$ cat config.mk
export PLATFORM = ihp-sg13g2
export DESIGN_NAME = pattern_resp_misr
export DESIGN_NICKNAME = d
export VERILOG_FILES = /design/src/rtl/pattern_resp_pkg.sv /design/src/rtl/pattern_resp_misr_core.sv /design/src/rtl/pattern_resp_misr.sv
export SDC_FILE = /design/constraint.sdc
export NUM_CORES = 1
export LEC_CHECK = 0
export BUFFER_PORTS_ARGS = -buffer_cell sg13g2_buf_2
export CAP_MARGIN = 20
export CORE_MARGIN = 22
export CORE_UTILIZATION = 46
export DETAILED_ROUTE_END_ITERATION = 16
export PLACE_DENSITY = 0.69
export SLEW_MARGIN = 10
export SYNTH_ARGS = -nofsm -noshare
export SYNTH_HDL_FRONTEND = slang
export SYNTH_SLANG_ARGS = --single-unit
$ cat constraint.sdc
create_clock -name blif_clk_net -period 3.8 [get_ports blif_clk_net]
set_clock_uncertainty 0.15 [all_clocks]
set_input_delay 0.38 -clock blif_clk_net [delete_from_list [all_inputs] [get_ports blif_clk_net]]
set_output_delay 0.38 -clock blif_clk_net [all_outputs]
set_load 0.05 [all_outputs]
$ cat src/rtl/pattern_resp_pkg.sv
// Shared types and constants for the pattern-response MISR compaction stage.
package pattern_resp_pkg;

  typedef enum logic [1:0] {
    IDLE = 2'd0,
    RUN  = 2'd1,
    DONE = 2'd2
  } state_e;

  // Output count of the merged test_final netlist; bit 0 is ACVQN2_0_r_6.
  localparam int          RESP_W_DEF = 11;
  localparam logic [15:0] POLY_DEF   = 16'h1021;
  localparam logic [15:0] SEED_DEF   = 16'h0000;

endpackage

$ cat src/rtl/pattern_resp_misr_core.sv
// Multiple-input signature register: loadable, enable-gated, one update per accepted sample.
module misr_core #(
  parameter int               SIG_W  = 16,
  parameter int               RESP_W = 11,
  parameter logic [SIG_W-1:0] POLY   = 16'h1021
) (
  input  logic              clk,
  input  logic              load,
  input  logic [SIG_W-1:0]  load_val,
  input  logic              en,
  input  logic [RESP_W-1:0] data,
  output logic [SIG_W-1:0]  sig
);

  logic [SIG_W-1:0] sig_q;
  logic [SIG_W-1:0] sig_d;

  // Shift left, fold POLY back in when the MSB leaves, then XOR the zero-extended sample.
  function automatic logic [SIG_W-1:0] misr_next(input logic [SIG_W-1:0] s,
                                                  input logic [RESP_W-1:0] d);
    logic [SIG_W-1:0] fb;
    fb = s[SIG_W-1] ? POLY : '0;
    return (s << 1) ^ fb ^ SIG_W'(d);
  endfunction

  always_comb begin
    sig_d = sig_q;
    if (load) begin
      sig_d = load_val;
    end else if (en) begin
      sig_d = misr_next(sig_q, data);
    end
  end

  always_ff @(posedge clk) begin
    sig_q <= sig_d;
  end

  assign sig = sig_q;

endmodule

$ cat src/rtl/pattern_resp_misr.sv
// Response compaction: folds test_final outputs into a MISR over a window and grades the result.
module pattern_resp_misr
  import pattern_resp_pkg::*;
#(
  parameter int               RESP_W  = RESP_W_DEF,
  parameter int               SIG_W   = 16,
  parameter logic [SIG_W-1:0] POLY    = SIG_W'(POLY_DEF),
  parameter logic [SIG_W-1:0] SEED    = SIG_W'(SEED_DEF),
  parameter int               CNT_W   = 16,
  parameter int               TIMEOUT = 64
) (
  input  logic              blif_clk_net,
  input  logic              blif_reset_net,
  input  logic              start,
  input  logic              abort,
  input  logic [CNT_W-1:0]  window_len,
  input  logic              resp_valid,
  input  logic [RESP_W-1:0] resp_in,
  input  logic [SIG_W-1:0]  expected_sig,
  output logic              busy,
  output logic              done,
  output logic              pass,
  output logic              timeout,
  output logic [SIG_W-1:0]  signature,
  output logic [CNT_W-1:0]  sample_count
);

  localparam int IDLE_W = $clog2(TIMEOUT + 1);

  state_e             state_q, state_d;
  logic [CNT_W-1:0]   win_q, win_d;
  logic [SIG_W-1:0]   exp_q, exp_d;
  logic [CNT_W-1:0]   cnt_q, cnt_d;
  logic [IDLE_W-1:0]  idle_q, idle_d;
  logic               tmo_q, tmo_d;
  logic               misr_load;
  logic               misr_en;
  logic [SIG_W-1:0]   sig;

  misr_core #(
    .SIG_W  (SIG_W),
    .RESP_W (RESP_W),
    .POLY   (POLY)
  ) u_misr (
    .clk      (blif_clk_net),
    .load     (misr_load),
    .load_val (SEED),
    .en       (misr_en),
    .data     (resp_in),
    .sig      (sig)
  );

  always_comb begin
    state_d   = state_q;
    win_d     = win_q;
    exp_d     = exp_q;
    cnt_d     = cnt_q;
    idle_d    = idle_q;
    tmo_d     = tmo_q;
    misr_load = 1'b0;
    misr_en   = 1'b0;

    if (abort) begin
      // Signature and count are left as they were so the aborted window can be inspected.
      state_d = IDLE;
      tmo_d   = 1'b0;
    end else begin
      unique case (state_q)
        IDLE, DONE: begin
          if (start) begin
            win_d     = window_len;
            exp_d     = expected_sig;
            cnt_d     = '0;
            idle_d    = '0;
            tmo_d     = 1'b0;
            misr_load = 1'b1;
            state_d   = (window_len == '0) ? DONE : RUN;
          end
        end
        RUN: begin
          if (resp_valid) begin
            misr_en = 1'b1;
            cnt_d   = cnt_q + 1'b1;
            idle_d  = '0;
            if (cnt_d == win_q) begin
              state_d = DONE;
            end
          end else begin
            idle_d = idle_q + 1'b1;
            if (idle_d == IDLE_W'(TIMEOUT)) begin
              state_d = DONE;
              tmo_d   = 1'b1;
            end
          end
        end
        default: state_d = IDLE;
      endcase
    end

    if (blif_reset_net) begin
      misr_load = 1'b1;
      misr_en   = 1'b0;
    end
  end

  always_ff @(posedge blif_clk_net) begin
    if (blif_reset_net) begin
      state_q <= IDLE;
      cnt_q   <= '0;
      idle_q  <= '0;
      tmo_q   <= 1'b0;
    end else begin
      state_q <= state_d;
      cnt_q   <= cnt_d;
      idle_q  <= idle_d;
      tmo_q   <= tmo_d;
    end
  end

  // Window length and golden value are data only; they are always reloaded on start.
  always_ff @(posedge blif_clk_net) begin
    win_q <= win_d;
    exp_q <= exp_d;
  end

  assign busy         = (state_q == RUN);
  assign done         = (state_q == DONE);
  assign timeout      = done && tmo_q;
  assign pass         = done && !tmo_q && (sig == exp_q);
  assign signature    = sig;
  assign sample_count = cnt_q;

endmodule

==> results.cfg, run 1 <==
[run_status]
status = complete, but fails checks
violations = max-fanout violations

[floorplanning]
start_util = 0.467
num_rows = 33
die_w_um = 170
num_io_pins = 84
die_area_sq_um = 29000
dieHeight_um = 170
nWellTaps = 0
core_area_sq_um = 15700

[worst_setup_path]
crit_arrival_ns = 1.45
worstSetupEndpointType = output pin
critPathRequiredTime_ns = 3.27
cp-start-kind = flop
crit_fanout = 6
critPathKind = reg -> out

[sta]
hold_violations = 0
fmax_mhz = 504
setup_ws_ns = 1.82
min_period_over_period = 0.522
finalSetupViolations = 0
tightestPinTransition_ns = 0.449
hold_slack_ns = 0.0802
layout_min_cycle_time_ns = 1.98
maxSlewViolCount = 0
setup_tns_ns = 0
relSlewSlack = 0.821
fanout_violations = 1
rsz0062_at_grt = false

[route]
num_vias = 3068
avgRoutedWirePerCell_um = 24.8
avgViaCountPerCell = 5.29
wl_mm = 14.4
first_pass_iters = 4
drt_iter0_drc = 175
drc = 0
route.antenna.remaining_nets = 0

[place]
io_buffers = 83
dp_slack_ns = 1.83
placed_area_sq_um = 8480
dp.final_hpwl_mm = 11.6
gp_congestion = 0.498

[logic_synthesis]
seq_area_frac_synth = 0.495
ys_ff_latch = 74
syn_inst = 411
synth_area_sq_um = 7320
ys_warn_count = 1
post_synth_num_cell_types = 30
syn_area_per_cell_sq_um = 17.8

[finish]
drive_gt1_frac = 0.183
design_area_sq_um = 8900
nets = 624
seq_area_sq_um = 3630
fill_cells = 890
num_antenna_cells = 0
synthToLayoutAreaGrowth_pct = 21.6
multi_input_area_sq_um = 3400
finish.utilization = 0.568

[job]
max_cap_violations = 0

[clock_network]
cts.repair.resized = 0
clkSlewWorstSetupHoldPaths_ns = 0.03
clk_latency_ns = 0.34
cts_buffer_depth = 2
htree_num_levels = 4
clockRootBuffer = buf_4
numCtsBuffers = 17
cts_tree = built
cts_hold_buf = 0
clock-sinks = 74
cts_setup_buffers = 0

[power]
leakage_nw = 462
p_per_area_nw_per_um2 = 207
vdd_ir_drop_max_mv = 2.78

[global_routing]
antenna_found_initial = 0
grt_pass1_wl_mm = 21.9
grt_overflow_total = 0
grt_pass1_vias = 3264
grt_usage = 0.0685
grt_start_max_net_pins = 17

[min_path]
min_path_type = in -> reg
-- worst paths after layout --
kind / from / endpoint / slack, ns / cells past startpoint
setup / recovery: u_misr.sig[15]$_SDFFE_PP0P_ / pass / 1.82 / 5
hold / removal: window_len[0] / win_q[0]$_DFFE_PP_ / 0.08 / 3
setup reg to reg: sample_count[3]$_SDFFE_PP0P_ / state_q[1]$_SDFFE_PP0P_ / 1.88 / 6
hold reg to reg: tmo_q$_SDFFE_PP0P_ / tmo_q$_SDFFE_PP0P_ / 0.14 / 2
-- routing by layer --
metal | up-vias | share of wire | wire [um] | GRT usage
Metal1 | 1729 | - | - | -
Metal2 | 1301 | 0.58 | 8360 | 0.181
Metal3 | 38 | 0.41 | 5920 | 0.102
Metal4 | 0 | 0.0084 | 121 | 0
Metal5 | - | 0 | 0 | 0
-- flip-flops by register name, summed over array words and instances (netlist names) --
register      cells
tmo_q             1
u_misr.sig       16
sample_count     16
win_q            16
state_q           2
exp_q            16
idle_q            7
-- cell type report --
| class | count | share of cell area |
|---|---|---|
| clock buffers | 17 | 0.0440 |
| clock inverters | 6 | 0.00367 |
| flip-flops and latches | 74 | 0.407 |
| repair buffers | 102 | 0.100 |
| inverters | 5 | 0.00306 |
| multi-input cells | 302 | 0.382 |
| tie cells | 74 | 0.0603 |
-- critical path: stages (launching register included) --
cell      delay (ns)
dfrbpq_1        0.25
xor2_1          0.13
nor4_1          0.20
nand4_1         0.21
nor4_1          0.14
buf_2           0.19
-- kinds of logic (layout without fill, tap and decap cells) --
kind of cell,count (synthesis),in the layout,share of synthesized area
buffers and inverters,34,130,0.0399
AND/OR/NAND/NOR,159,159,0.194
XOR/XNOR,51,51,0.101
other,1,74,0.000991
flip-flops,74,74,0.495
multiplexers,41,41,0.102
AO/OA/AOI/OAI,51,51,0.0674
-- metrics by stage --
stage                     total power, mW  instances
after floorplan                      1.27        484
after global placement               1.31        557
after detailed placement             1.32        557
after CTS                            1.86        580
after global routing                 1.91        580
final                                1.84        580
-- layout by cell type (no fill, tap or decap) --
master / netlist / routed
buf_8: 2 / 16
buf_4: 1 / 1
mux2_1: 41 / 41
nor2_1: 48 / 48
nand4_1: 7 / 7
or4_1: 3 / 3
buf_2: 8 / 83
xnor2_1: 16 / 16
nand3_1: 12 / 12
tiehi: 1 / 74
nor3_2: 3 / 3
and2_1: 4 / 4
nor3_1: 17 / 17
a21oi_1: 17 / 17
o21ai_1: 24 / 24
dfrbpq_1: 74 / 74
a21o_1: 7 / 7
nor4_1: 17 / 17
nand2_1: 23 / 23
xor2_1: 35 / 35
buf_1: 18 / 19
inv_1: 5 / 11
nand2b_2: 1 / 1
or2_1: 3 / 3
a22oi_1: 3 / 3
and3_1: 3 / 3
or2_2: 1 / 1
or4_2: 1 / 1
nand2b_1: 8 / 8
nor2b_1: 8 / 8
-- cell usage after synthesis, drive strengths merged --
| cell | n | share of area |
|---|---|---|
| a21o | 7 | 0.012 |
| a21oi | 17 | 0.021 |
| a22oi | 3 | 0.0044 |
| and2 | 4 | 0.0050 |
| and3 | 3 | 0.0052 |
| buf | 29 | 0.036 |
| dfrbpq | 74 | 0.50 |
| inv | 5 | 0.0037 |
| mux2 | 41 | 0.10 |
| nand2 | 23 | 0.023 |
| nand2b | 9 | 0.012 |
| nand3 | 12 | 0.015 |
| nand4 | 7 | 0.010 |
| nor2 | 48 | 0.048 |
| nor2b | 8 | 0.0099 |
| nor3 | 20 | 0.028 |
| nor4 | 17 | 0.025 |
| o21ai | 24 | 0.030 |
| or2 | 4 | 0.0052 |
| or4 | 4 | 0.0082 |
| tiehi | 1 | 0.00099 |
| xnor2 | 16 | 0.032 |
| xor2 | 35 | 0.069 |
-- power breakdown --
part           switching [mW]  internal [mW]
registers              0.0280           1.12
clock network           0.216          0.322
logic                  0.0693         0.0872
(Power assumes the default switching activity.)
==> run 2: changes to the inputs <==
Settings changed: PLACE_DENSITY 0.69 to 0.72.
Clock period 3.8 ns to 1.7 ns, I/O delays scaled along.
==> run 2 against run 1 <==
Compared with the run above: the run still ends with max-fanout violations unresolved; total power grew 130%; clock-buffer cell count is the same; final cell count is 13% higher; register-to-register slack got worse by 1.8 ns; sequential power up 120%; die area stayed put; design area is 13% higher; clock power increased by 120%; critical path type is now reg -> reg.
==> results.cfg, run 2 (synthesis gave the netlist of run 1 again) <==
[route]
avgViaCountPerCell = 5.27
route.antenna.remaining_nets = 0
num_vias = 3444
first_pass_iters = 4
drc = 0
drt_iter0_drc = 149
wl_mm = 15.2
avgRoutedWirePerCell_um = 23.2

[global_routing]
grt_pass1_vias = 3580
grt_usage = 0.0736
grt_start_max_net_pins = 17
grt_overflow_total = 0
antenna_found_initial = 0
grt_pass1_wl_mm = 23.8

[sta]
setup_tns_ns = 0
fanout_violations = 1
min_period_over_period = 0.962
tightestPinTransition_ns = 0.350
relSlewSlack = 0.861
finalSetupViolations = 0
layout_min_cycle_time_ns = 1.64
hold_slack_ns = 0.0517
maxSlewViolCount = 0
rsz0062_at_grt = true
fmax_mhz = 612
setup_ws_ns = 0.0649
hold_violations = 0

[power]
pwr-share-clk = 0.285
switching_share = 0.171
power_frac_seq = 0.612
p_switching_mw = 0.719
leakage_nw = 423
p_int_mw = 3.49
vdd_ir_drop_max_mv = 11.2
combPwrFrac = 0.103
p_per_area_nw_per_um2 = 420

[clock_network]
clkSlewWorstSetupHoldPaths_ns = 0.03
clockRootBuffer = buf_4
clock-sinks = 74
numCtsBuffers = 17
clk_latency_ns = 0.34
cts_buffer_depth = 2
htree_num_levels = 4
cts_tree = built

[finish]
final_cell_mix = 84 x buf_2, 74 x tiehi, 59 x dfrbpq_1
synthToLayoutAreaGrowth_pct = 36.9
drive_gt1_frac = 0.204
nets = 697
num_antenna_cells = 0
finish.utilization = 0.639
layout_commonest_cell = buf_2
fill_cells = 769

[worst_setup_path]
critPathRequiredTime_ns = 1.76
crit_path_max_incr_delay_ns = 0.28
crit_fanout = 7
crit_slowest_cell = nor4_1
crit_buf_inv = 0
critPathKind = reg -> reg
crit_family = simple AND/OR/NAND/NOR gates
worstSetupEndpointType = flop
crit_arrival_ns = 1.69
worstPathCellList = nand4_1, nor4_1, xnor2_1, or2_2, or4_2, o21ai_1
cp-start-kind = flop

[floorplanning]
die_area_sq_um = 29000
die_w_um = 170
start_util = 0.467
num_io_pins = 84
num_rows = 33
core_area_sq_um = 15700
dieHeight_um = 170
nWellTaps = 0

[min_path]
min_path_type = in -> reg

[run_status]
status = complete, but fails checks
violations = max-fanout violations

[place]
dp_slack_ns = 0.0585
dp.final_hpwl_mm = 11.6
io_buffers = 83
gp_congestion = 0.519

[job]
max_cap_violations = 0
## run 2: cell types whose count changed in the layout (fill, tap and decap cells not counted)
cell	previous run	this run
buf_8	16	18
dlygate4sd3_1	0	48
dfrbpq_2	0	15
buf_1	19	40
buf_2	83	84
nor4_2	0	8
buf_4	1	2
nor4_1	17	9
dfrbpq_1	74	59
## run 2: routing by layer
layer   vias to the layer above  GRT usage  share of wire  routed length (um)
Metal5                        -          0        0.00033                   5
Metal4                        2          0          0.015                 229
Metal3                       44      0.112           0.42                6420
Metal2                     1525      0.192           0.56                8500
Metal1                     1873          -              -                   -
## run 2: area by class of cell
class                      instances  area, sq um  area share
clock buffer                      17          392      0.0391
sequential                        74         3650       0.364
tie                               74          537      0.0536
inverter                           5         27.2     0.00271
multi-input combinational        302         3490       0.348
timing repair buffer             175         1900       0.189
clock inverter                     6         32.7     0.00326
## run 2: timing repair
action                                  4_1_cts  5_1_grt
hold buffers                                 48        0
endpoints found under the setup margin        1        2
setup buffers                                 4        4
pin swaps                                     4        7
gates resized for setup                      16        5
endpoints found under the hold margin        47        0
## run 2: path summary, 6_finish.rpt
path	from	slack, ns	end	cells past startpoint
max reg2reg	sample_count[9]$_SDFFE_PP0P_	0.06	state_q[1]$_SDFFE_PP0P_	6
max	sample_count[9]$_SDFFE_PP0P_	0.06	state_q[1]$_SDFFE_PP0P_	6
min	resp_in[5]	0.05	u_misr.sig[5]$_SDFFE_PP0P_	6
min reg2reg	win_q[0]$_DFFE_PP_	0.17	win_q[0]$_DFFE_PP_	2
## run 2: power groups by stage
stage / logic, mW / clock network (mW) / registers [mW]
6_report: 0.434 / 1.20 / 2.57
5_1_grt: 0.475 / 1.29 / 2.59
3_5_place_dp: 0.353 / 0 / 2.60
2_1_floorplan: 0.260 / 0 / 2.58
3_3_place_gp: 0.348 / 0 / 2.59
4_1_cts: 0.427 / 1.22 / 2.58
## run 2: per-stage QoR
step	power [mW]	area [sq um]	instances
2_1_floorplan	2.84	7870	484
3_3_place_gp	2.94	8650	574
4_1_cts	4.23	9960	649
6_report	4.21	10000	653
5_1_grt	4.35	10000	653
3_5_place_dp	2.95	8650	574
## run 2: worst register-to-register path, delay by kind of cell, from the launching register on
kind / cells / stage delay, ns
flops: 1 / 0.27
compound gates: 1 / 0.08
simple gates: 4 / 0.91
xor+xnor: 1 / 0.11
==> run 3: changes to the inputs <==
Settings changed: BUFFER_PORTS_ARGS -buffer_cell sg13g2_buf_2 to not set, DONT_BUFFER_PORTS set to 1, PLACE_DENSITY 0.72 to 0.65.
==> run 3 against run 2 <==
Compared with the run above: the flow still finishes with violations (max-fanout violations); non-clock buffer count down 59; global-route usage up 0.093 points; sequential power about the same; total power up 0.69%; clock power up 6%; clock-buffer cell count up 9; hold slack worse by 0.020 ns; design area down 5.7%; critical path depth down 1; combinational power down 10%; critical path type is now reg -> out; critical endpoint is now pass; highest routed layer is now Metal4.
==> results.cfg, run 3 (synthesis gave the netlist of run 1 again) <==
[worst_setup_path]
r2r_start = sample_count[0]$_SDFFE_PP0P_
critPathKind = reg -> out
worstSetupEndpointType = output pin
critPathRequiredTime_ns = 1.38
worst-r2r-setup-slack_ns = 0.10
rr_worst_depth = 7
critPathCapture = pass
worstReg2RegEnd = state_q[1]$_SDFFE_PP0P_
crit_arrival_ns = 1.31
critPathLaunch = u_misr.sig[9]$_SDFFE_PP0P_
crit_fanout = 2
cp-start-kind = flop

[floorplanning]
num_rows = 33
nWellTaps = 0
die_area_sq_um = 29000
start_util = 0.467
num_io_pins = 84
die_w_um = 170
core_area_sq_um = 15700
dieHeight_um = 170

[finish]
nets = 638
final_cell_mix = 74 x tiehi, 68 x dfrbpq_1, 67 x buf_1
num_antenna_cells = 0
layout_commonest_cell = tiehi
synthToLayoutAreaGrowth_pct = 29.1
drive_gt1_frac = 0.0663

[sta]
hold_violations = 0
rsz0062_at_grt = true
min_period_over_period = 0.958
layout_min_cycle_time_ns = 1.63
setup_ws_ns = 0.0722
maxSlewViolCount = 0
fanout_violations = 1
tightestPinTransition_ns = 0.369
fmax_mhz = 614
finalSetupViolations = 0
relSlewSlack = 0.853

[global_routing]
antenna_found_initial = 0
grt_overflow_total = 0
grt_pass1_vias = 3511
grt_usage = 0.0745
grt_pass1_wl_mm = 23.8
grt_start_max_net_pins = 17

[route]
drt_iter0_drc = 96
num_vias = 3290
first_pass_iters = 4
drc = 0
wl_mm = 15.4
avgRoutedWirePerCell_um = 25.6
route.antenna.remaining_nets = 0
avgViaCountPerCell = 5.46

[power]
finalPower_mw = 4.24
p_per_area_nw_per_um2 = 448
leakage_nw = 444
vdd_ir_drop_max_mv = 5.38

[place]
dp.final_hpwl_mm = 11.9
gp_congestion = 0.497
dp_slack_ns = 0.0347
io_buffers = 0

[clock_network]
clock-sinks = 74
clkSlewWorstSetupHoldPaths_ns = 0.03
cts_buffer_depth = 2
cts_tree = built
clk_latency_ns = 0.33
htree_num_levels = 4
numCtsBuffers = 17
clockRootBuffer = buf_4

[job]
max_cap_violations = 0

[min_path]
whs_path_depth = 5
min_path_type = in -> reg

[run_status]
violations = max-fanout violations
status = complete, but fails checks
-- run 3: cell types whose count changed in the layout (fill, tap and decap cells not counted), sizes merged --
cell | previous run | this run
dlygate4sd3 | 48 | 50
buf | 144 | 92
-- run 3: layout make-up --
type                            count  area (sq um)
Inverter                            5          27.2
Tie cell                           74           537
Timing Repair Buffer              116          1330
Sequential cell                    74          3640
Fill cell                         821          6240
Multi-Input combinational cell    302          3430
Clock buffer                       26           457
Clock inverter                      6          32.7
-- run 3: worst max-delay path, cell delays in order (launching register included) --
cell	delay (ns)
dfrbpq_1	0.19
xor2_1	0.12
nor4_1	0.19
nand4_1	0.20
nor4_2	0.15
buf_8	0.13
-- run 3: how the worst min path moves through the flow --
stage	startpoint	end	slack, ns
3_3_place_gp	blif_reset_net	sample_count[2]$_SDFFE_PP0P_	0.09
4_1_cts	resp_valid	sample_count[13]$_SDFFE_PP0P_	0.02
2_1_floorplan	window_len[0]	win_q[0]$_DFFE_PP_	0.12
5_1_grt	blif_reset_net	sample_count[3]$_SDFFE_PP0P_	0.02
6_report	resp_valid	sample_count[13]$_SDFFE_PP0P_	0.03
3_5_place_dp	blif_reset_net	sample_count[2]$_SDFFE_PP0P_	0.09
-- run 3: layer usage --
layer | wire [um] | vias up | GRT usage
Metal1 | - | 1767 | -
Metal2 | 8430 | 1482 | 0.188
Metal3 | 6800 | 41 | 0.118
Metal4 | 211 | 0 | 0
Metal5 | 0 | - | 0
-- run 3: what timing repair did --
action,in CTS,in global routing
gates resized for setup,1,5
pin swaps,1,4
setup buffers,0,3
hold buffers,50,0
endpoints found under the hold margin,57,0
endpoints found under the setup margin,1,2
-- run 3: power by group --
| group | internal [mW] | switching [mW] |
|---|---|---|
| registers | 2.51 | 0.0640 |
| clock network | 0.778 | 0.495 |
| logic | 0.230 | 0.160 |
-- run 3: per-stage QoR --
stage / cell area (sq um) / utilization / hold WS [ns] / std cells / TNS [ns]
detailed placement: 8090 / 0.515 / 0.0919 / 518 / 0
floorplan: 7870 / - / 0.116 / 484 / -0.0914
finish: 9450 / 0.602 / 0.0312 / 603 / 0
global placement: 8090 / 0.515 / 0.0901 / 518 / 0
CTS: 9400 / 0.599 / 0.0203 / 600 / 0
global route: 9450 / 0.602 / 0.0238 / 603 / -0.0632
